[config.mk]
export PLATFORM = asap7
export DESIGN_NAME = mem_arbiter
export DESIGN_NICKNAME = d
export VERILOG_FILES = /design/src/rtl/mem_arbiter_pkg.sv /design/src/rtl/mem_arbiter_dff.sv /design/src/rtl/mem_arbiter.sv
export SDC_FILE = /design/constraint.sdc
export NUM_CORES = 1
export LEC_CHECK = 0
export ABC_AREA = 1
export BUFFER_PORTS_ARGS = -buffer_cell BUFx2_ASAP7_75t_R
export CORE_ASPECT_RATIO = 1.4
export CORE_MARGIN = 1.2
export CORE_UTILIZATION = 48
export CORNER = BC
export DETAILED_ROUTE_END_ITERATION = 10
export PLACE_DENSITY = 0.92
export SLEW_MARGIN = 20
export SYNTH_ARGS = -nofsm -noshare
export SYNTH_HDL_FRONTEND = slang
export SYNTH_HIERARCHICAL = 1
export SYNTH_MINIMUM_KEEP_SIZE = 0
export SYNTH_SLANG_ARGS = --single-unit
[constraint.sdc]
# times in ps, capacitances in fF
create_clock -name clk_i -period 261 [get_ports clk_i]
set_input_delay 13.05 -clock clk_i [delete_from_list [all_inputs] [get_ports clk_i]]
set_output_delay 13.05 -clock clk_i [all_outputs]
set_load 5 [all_outputs]
[src/rtl/mem_arbiter_pkg.sv]
// Shared types for the unified-memory arbiter: bus word types, FSM states,
// request owner and the latched request record.
package mem_arbiter_pkg;

  typedef logic [31:0] rvga_word;
  typedef logic [3:0]  rvga_wmask;

  typedef enum logic [1:0] {
    MEM_IDLE,
    MEM_REQ,
    MEM_RESP
  } rvga_memarb_state;

  typedef enum logic {
    OWNER_IMEM,
    OWNER_DMEM
  } rvga_mem_owner;

  typedef struct packed {
    rvga_mem_owner owner;
    logic          we;
    rvga_word      addr;
    rvga_word      wdata;
    rvga_wmask     wmask;
  } rvga_mem_req;

  // Chooses dmem when it is the only eligible requester, or on a tie when dmem has priority.
  function automatic logic pick_dmem(input logic ielig, input logic delig, input logic dmem_prio);
    return delig & (~ielig | dmem_prio);
  endfunction

endpackage

[src/rtl/mem_arbiter_dff.sv]
// Enabled register with asynchronous active-low reset to zero.
module mem_arbiter_dff #(
  parameter int width_p = 1
) (
  input  logic               clk_i,
  input  logic               rst_ni,
  input  logic               en_i,
  input  logic [width_p-1:0] d_i,
  output logic [width_p-1:0] q_o
);

  logic [width_p-1:0] r_q;

  always_ff @(posedge clk_i or negedge rst_ni) begin
    if (!rst_ni) begin
      r_q <= '0;
    end else if (en_i) begin
      r_q <= d_i;
    end
  end

  assign q_o = r_q;

endmodule

[src/rtl/mem_arbiter.sv]
// Arbitrates instruction fetch and data accesses onto one req/gnt/rvalid memory
// port and stalls the pipeline until every request of the current step has completed.
module mem_arbiter
  import mem_arbiter_pkg::*;
#(
  parameter logic dmem_priority_p = 1'b1
) (
  input  logic        clk_i,
  input  logic        rst_ni,
  input  logic        imem_r_v_i,
  input  logic [31:0] imem_addr_i,
  output logic [31:0] imem_data_o,
  output logic        imem_ready_o,
  input  logic        dmem_r_v_i,
  input  logic        dmem_w_v_i,
  input  logic [31:0] dmem_addr_i,
  input  logic [31:0] dmem_data_i,
  input  logic [3:0]  dmem_wmask_i,
  output logic [31:0] dmem_data_o,
  output logic        dmem_ready_o,
  output logic        mem_req_o,
  output logic        mem_we_o,
  output logic [31:0] mem_addr_o,
  output logic [31:0] mem_wdata_o,
  output logic [3:0]  mem_wmask_o,
  input  logic        mem_gnt_i,
  input  logic        mem_rvalid_i,
  input  logic [31:0] mem_rdata_i,
  output logic        stall_v_o
);

  rvga_memarb_state r_state;
  rvga_memarb_state w_state_next;
  logic             r_imem_done;
  logic             r_dmem_done;

  logic        w_dreq;
  logic        w_ielig;
  logic        w_delig;
  logic        w_pick_dmem;
  logic        w_latch;
  logic        w_resp_done;
  logic        w_ipend;
  logic        w_dpend;
  rvga_mem_req w_req_d;
  logic        w_owner_q;
  logic        w_we_q;

  assign w_dreq  = dmem_r_v_i | dmem_w_v_i;
  // A completed request still held during a stall must not be issued again.
  assign w_ielig = imem_r_v_i & ~r_imem_done;
  assign w_delig = w_dreq & ~r_dmem_done;
  assign w_pick_dmem = pick_dmem(w_ielig, w_delig, dmem_priority_p);

  always_comb begin
    w_req_d = '0;
    if (w_pick_dmem) begin
      w_req_d.owner = OWNER_DMEM;
      w_req_d.we    = dmem_w_v_i;
      w_req_d.addr  = dmem_addr_i;
      w_req_d.wdata = dmem_data_i;
      w_req_d.wmask = dmem_wmask_i;
    end else begin
      w_req_d.owner = OWNER_IMEM;
      w_req_d.addr  = imem_addr_i;
    end
  end

  mem_arbiter_dff #(.width_p($bits(rvga_word))) u_addr_dff (
    .clk_i (clk_i),
    .rst_ni(rst_ni),
    .en_i  (w_latch),
    .d_i   (w_req_d.addr),
    .q_o   (mem_addr_o)
  );

  mem_arbiter_dff #(.width_p($bits(rvga_word))) u_wdata_dff (
    .clk_i (clk_i),
    .rst_ni(rst_ni),
    .en_i  (w_latch),
    .d_i   (w_req_d.wdata),
    .q_o   (mem_wdata_o)
  );

  mem_arbiter_dff #(.width_p($bits(rvga_wmask))) u_wmask_dff (
    .clk_i (clk_i),
    .rst_ni(rst_ni),
    .en_i  (w_latch),
    .d_i   (w_req_d.wmask),
    .q_o   (mem_wmask_o)
  );

  mem_arbiter_dff #(.width_p(2)) u_ctrl_dff (
    .clk_i (clk_i),
    .rst_ni(rst_ni),
    .en_i  (w_latch),
    .d_i   ({w_req_d.owner, w_req_d.we}),
    .q_o   ({w_owner_q, w_we_q})
  );

  always_ff @(posedge clk_i or negedge rst_ni) begin
    if (!rst_ni) begin
      r_state <= MEM_IDLE;
    end else begin
      r_state <= w_state_next;
    end
  end

  always_comb begin
    w_state_next = r_state;
    w_latch      = 1'b0;
    case (r_state)
      MEM_IDLE: begin
        if (w_ielig | w_delig) begin
          w_latch      = 1'b1;
          w_state_next = MEM_REQ;
        end
      end
      MEM_REQ: begin
        if (mem_gnt_i) w_state_next = MEM_RESP;
      end
      MEM_RESP: begin
        if (mem_rvalid_i) w_state_next = MEM_IDLE;
      end
      default: w_state_next = MEM_IDLE;
    endcase
  end

  assign mem_req_o   = (r_state == MEM_REQ);
  assign mem_we_o    = mem_req_o & w_we_q;
  assign w_resp_done = (r_state == MEM_RESP) & mem_rvalid_i;

  // Ready is withheld when the owner dropped its request mid-transaction.
  assign imem_ready_o = w_resp_done & (w_owner_q == OWNER_IMEM) & imem_r_v_i;
  assign dmem_ready_o = w_resp_done & (w_owner_q == OWNER_DMEM) & w_dreq;
  assign imem_data_o  = mem_rdata_i;
  assign dmem_data_o  = mem_rdata_i;

  assign w_ipend   = imem_r_v_i & ~r_imem_done & ~imem_ready_o;
  assign w_dpend   = w_dreq & ~r_dmem_done & ~dmem_ready_o;
  assign stall_v_o = w_ipend | w_dpend;

  // Done flags remember completions within a step and clear when the pipeline advances.
  always_ff @(posedge clk_i or negedge rst_ni) begin
    if (!rst_ni) begin
      r_imem_done <= 1'b0;
      r_dmem_done <= 1'b0;
    end else if (!stall_v_o) begin
      r_imem_done <= 1'b0;
      r_dmem_done <= 1'b0;
    end else begin
      if (imem_ready_o) r_imem_done <= 1'b1;
      if (dmem_ready_o) r_dmem_done <= 1'b1;
    end
  end

endmodule

==> impl_metrics.env <==
export IMPL_grt_first_pass_wirelength_um=2640
export IMPL_num_vias=5598
export IMPL_synthFlopType="DFFASRHQNx1"
export IMPL_ff2ff_setup_slack_ps=19
export IMPL_hold_class="in -> reg"
export IMPL_numPortBuffers=179
export IMPL_layout_drive_gt1_share=0.502
export IMPL_clk_pin_slew_ps=19
export IMPL_htree_num_levels=3
export IMPL_firstDrtPassIters=3
export IMPL_grt_max_degree=67
export IMPL_finalHoldViolCount=0
export IMPL_dieArea_sq_um=212
export IMPL_die_height_um=16.7
export IMPL_synth_cells=545
export IMPL_clkPwrFrac=0.102
export IMPL_clockBufferDepth=2
export IMPL_io_pins=276
export IMPL_final_cells=1004
export IMPL_drcViolationCount=0
export IMPL_overflow=0
export IMPL_finalSetupViolCount=0
export IMPL_report_final_slew_viol_count=0
export IMPL_start_util=0.493
export IMPL_final_util=0.669
export IMPL_rsz0062_at_grt="false"
export IMPL_dp_cells=819
export IMPL_fin_worst_skew_ps=3.15
export IMPL_cts_num_sinks=74
export IMPL_criticalPathCategory="reg -> out"
export IMPL_antenna_left=0
export IMPL_postSynthAreaPerCell_sq_um=0.130
export IMPL_cp_max_fo=66
export IMPL_power_density_mw_per_mm2=27900
export IMPL_max_cap_viol_count=0
export IMPL_grt_usage=0.0940
export IMPL_place_hpwl_um=1090
export IMPL_netlist_top_cells_count="110 x INVx1, 105 x OAI21x1, 76 x NAND2x1"
export IMPL_end_kind="output port"
export IMPL_finalSetupTns_ps=0
export IMPL_start_kind="register"
export IMPL_root_buffer="BUFx4"
export IMPL_yosysMostFrequentCell="INVx1"
export IMPL_outcome="finished, final reports clean"
export IMPL_required_ps=248
export IMPL_drtIter0Drc=53
export IMPL_critPathTopFamily="buffers and inverters"
export IMPL_synth_top_area_share=0.397
export IMPL_finalWirelength_um=1610
export IMPL_detail_route_wl_per_cell_um=1.60
export IMPL_synth_seq_area_share=0.397
export IMPL_cp_arrival_ps=235
export IMPL_dieWidth_um=12.6
export IMPL_cts_tree="built"
export IMPL_p_leak_uw=0.0473
export IMPL_rows=52
export IMPL_critPathBufInv=2
export IMPL_syn_area_sq_um=70.6
export IMPL_p_int_uw=1370
export IMPL_route_m4_wl_um=162
export IMPL_max_vdd_ir_drop_uv=12100
export IMPL_max_freq_mhz=4020
export IMPL_avgViaCountPerCell=5.58
export IMPL_core_area_sq_um=143
export IMPL_synth_area_leaders="DFFASRHQNx1 40%, OAI21x1 17%, NAND2x1 9.4%"
export IMPL_swShare=0.490
export IMPL_min_period_ps=249
export IMPL_slew_headroom=0.426
export IMPL_syn_to_final_growth_pct=35.8
export IMPL_cp_slowest_cell="DFFASRHQNx1"
export IMPL_gp_congestion=0.546
export IMPL_grt_pass1_vias=5663
export IMPL_dr_wl_m3_um=830
export IMPL_layout_nets=1034
export IMPL_crit_chain="OA21x2 -> BUFx8 -> OAI21x1 -> NAND2x1 -> BUFx2"
export IMPL_slowest_delay_ps=47
export IMPL_ys_types=17
export IMPL_top_layer="M6"
export IMPL_comb_power_share=0.578
export IMPL_async_flop_share=1.00
export IMPL_seqPwrFrac=0.320
export IMPL_worst_pin_slew_ps=184
export IMPL_yosysWarningCount=36
export IMPL_switching_power_uw=1310
export IMPL_period_share=0.952
export IMPL_antennaDiodeCount=0
export IMPL_yosys_register_bits=74
export IMPL_numCtsBuffers=9
export IMPL_insertion_delay_ps=47
export IMPL_synth_area_leader_cell="DFFASRHQNx1"
export IMPL_wl_m2_um=494
## cells in the final DEF, fill, tap and decap left out
cell,count
BUFx2,349
INVx5,1
NOR2x1,6
AND2x2,41
BUFx6f,5
NAND2x1,76
INVx3,4
INVx1,109
BUFx8,2
NAND2x2,31
NAND3x1,1
BUFx4,9
TIEHIx1,74
DFFASRHQNx1,74
AOI21x1,2
OAI21x1,105
BUFx3,6
AO21x1,1
OA21x2,2
INVx4,2
## power groups by stage
stage	clock (uW)	sequential (uW)	combinational, uW
floorplan	0	847	1340
global placement	0	865	1440
detailed placement	0	868	1460
CTS	279	856	1540
global route	289	870	1610
finish	274	858	1550
## sequential cells by signal, indices dropped and copies added (netlist names)
| name | flops |
|---|---|
| u_ctrl_dff/q_o | 2 |
| r_dmem_done | 1 |
| u_wdata_dff/q_o | 32 |
| r_state | 2 |
| u_addr_dff/q_o | 32 |
| r_imem_done | 1 |
| u_wmask_dff/q_o | 4 |
## worst reg2reg max path: cells and delay by family (launching register included)
family | cells | stage delay (ps)
compound gates | 3 | 43
flops | 1 | 47
simple gates | 2 | 99
buf+inv | 2 | 48
## cells by family (layout without fill, tap and decap cells)
logic type             count (synthesis)  count (layout)  synth area share
buffers and inverters                201             487             0.200
and+or+nand+nor                      155             155             0.219
AOI/OAI and AO/OA                    110             110             0.181
DFF                                   74              74             0.397
other                                  5              74           0.00310
## through the flow
stage / hold slack [ps] / worst slack [ps] / power (uW) / instance area (sq um)
after global routing: 0.637 / 6.22 / 2770 / 95.8
after floorplan: -3.85 / 51.0 / 2190 / 73.6
after detailed placement: 26.0 / 50.3 / 2330 / 81.9
after CTS: 0.141 / 24.9 / 2670 / 95.7
after global placement: 25.8 / 52.9 / 2310 / 81.9
final: 1.55 / 12.5 / 2680 / 95.8
## path summary, 6_finish.rpt
path / cells past startpoint / to / start
max in group asynchronous: 4 / u_wdata_dff/q_o[17]$_DFFE_PN0P_ / rst_ni
setup reg to reg: 7 / u_addr_dff/q_o[7]$_DFFE_PN0P_ / r_dmem_done$_DFFE_PN0P_
setup / recovery: 5 / stall_v_o / r_dmem_done$_DFFE_PN0P_
min in group asynchronous: 4 / u_wdata_dff/q_o[0]$_DFFE_PN0P_ / rst_ni
hold / removal: 5 / u_wdata_dff/q_o[16]$_DFFE_PN0P_ / dmem_data_i[16]
hold reg to reg: 1 / u_wdata_dff/q_o[28]$_DFFE_PN0P_ / u_wdata_dff/q_o[28]$_DFFE_PN0P_
## routing by layer
metal,vias up,global-route usage
M3,350,0.204
M1,2169,-
M2,2892,0.173
M7,-,0
M6,0,0.00265
M4,169,0.0367
M5,18,0.0435
## cell type report
class                   count  area (sq um)
repair buffers            361          26.9
clock inverters             6         0.496
inverters                 110          4.84
well taps                 104          3.03
multi-input cells         265          28.2
fillers                   583          47.5
tie cells                  74          3.24
flip-flops and latches     74          28.1
clock buffers              10          1.09
## repair_timing
item / in CTS / in global routing
endpoints found under the hold margin: 95 / 2
endpoints found under the setup margin: 1 / 0
setup buffers: 0 / 0
gates resized for setup: 1 / 0
hold buffers: 168 / 2
Note: power is estimated with default switching activity, not from simulation.
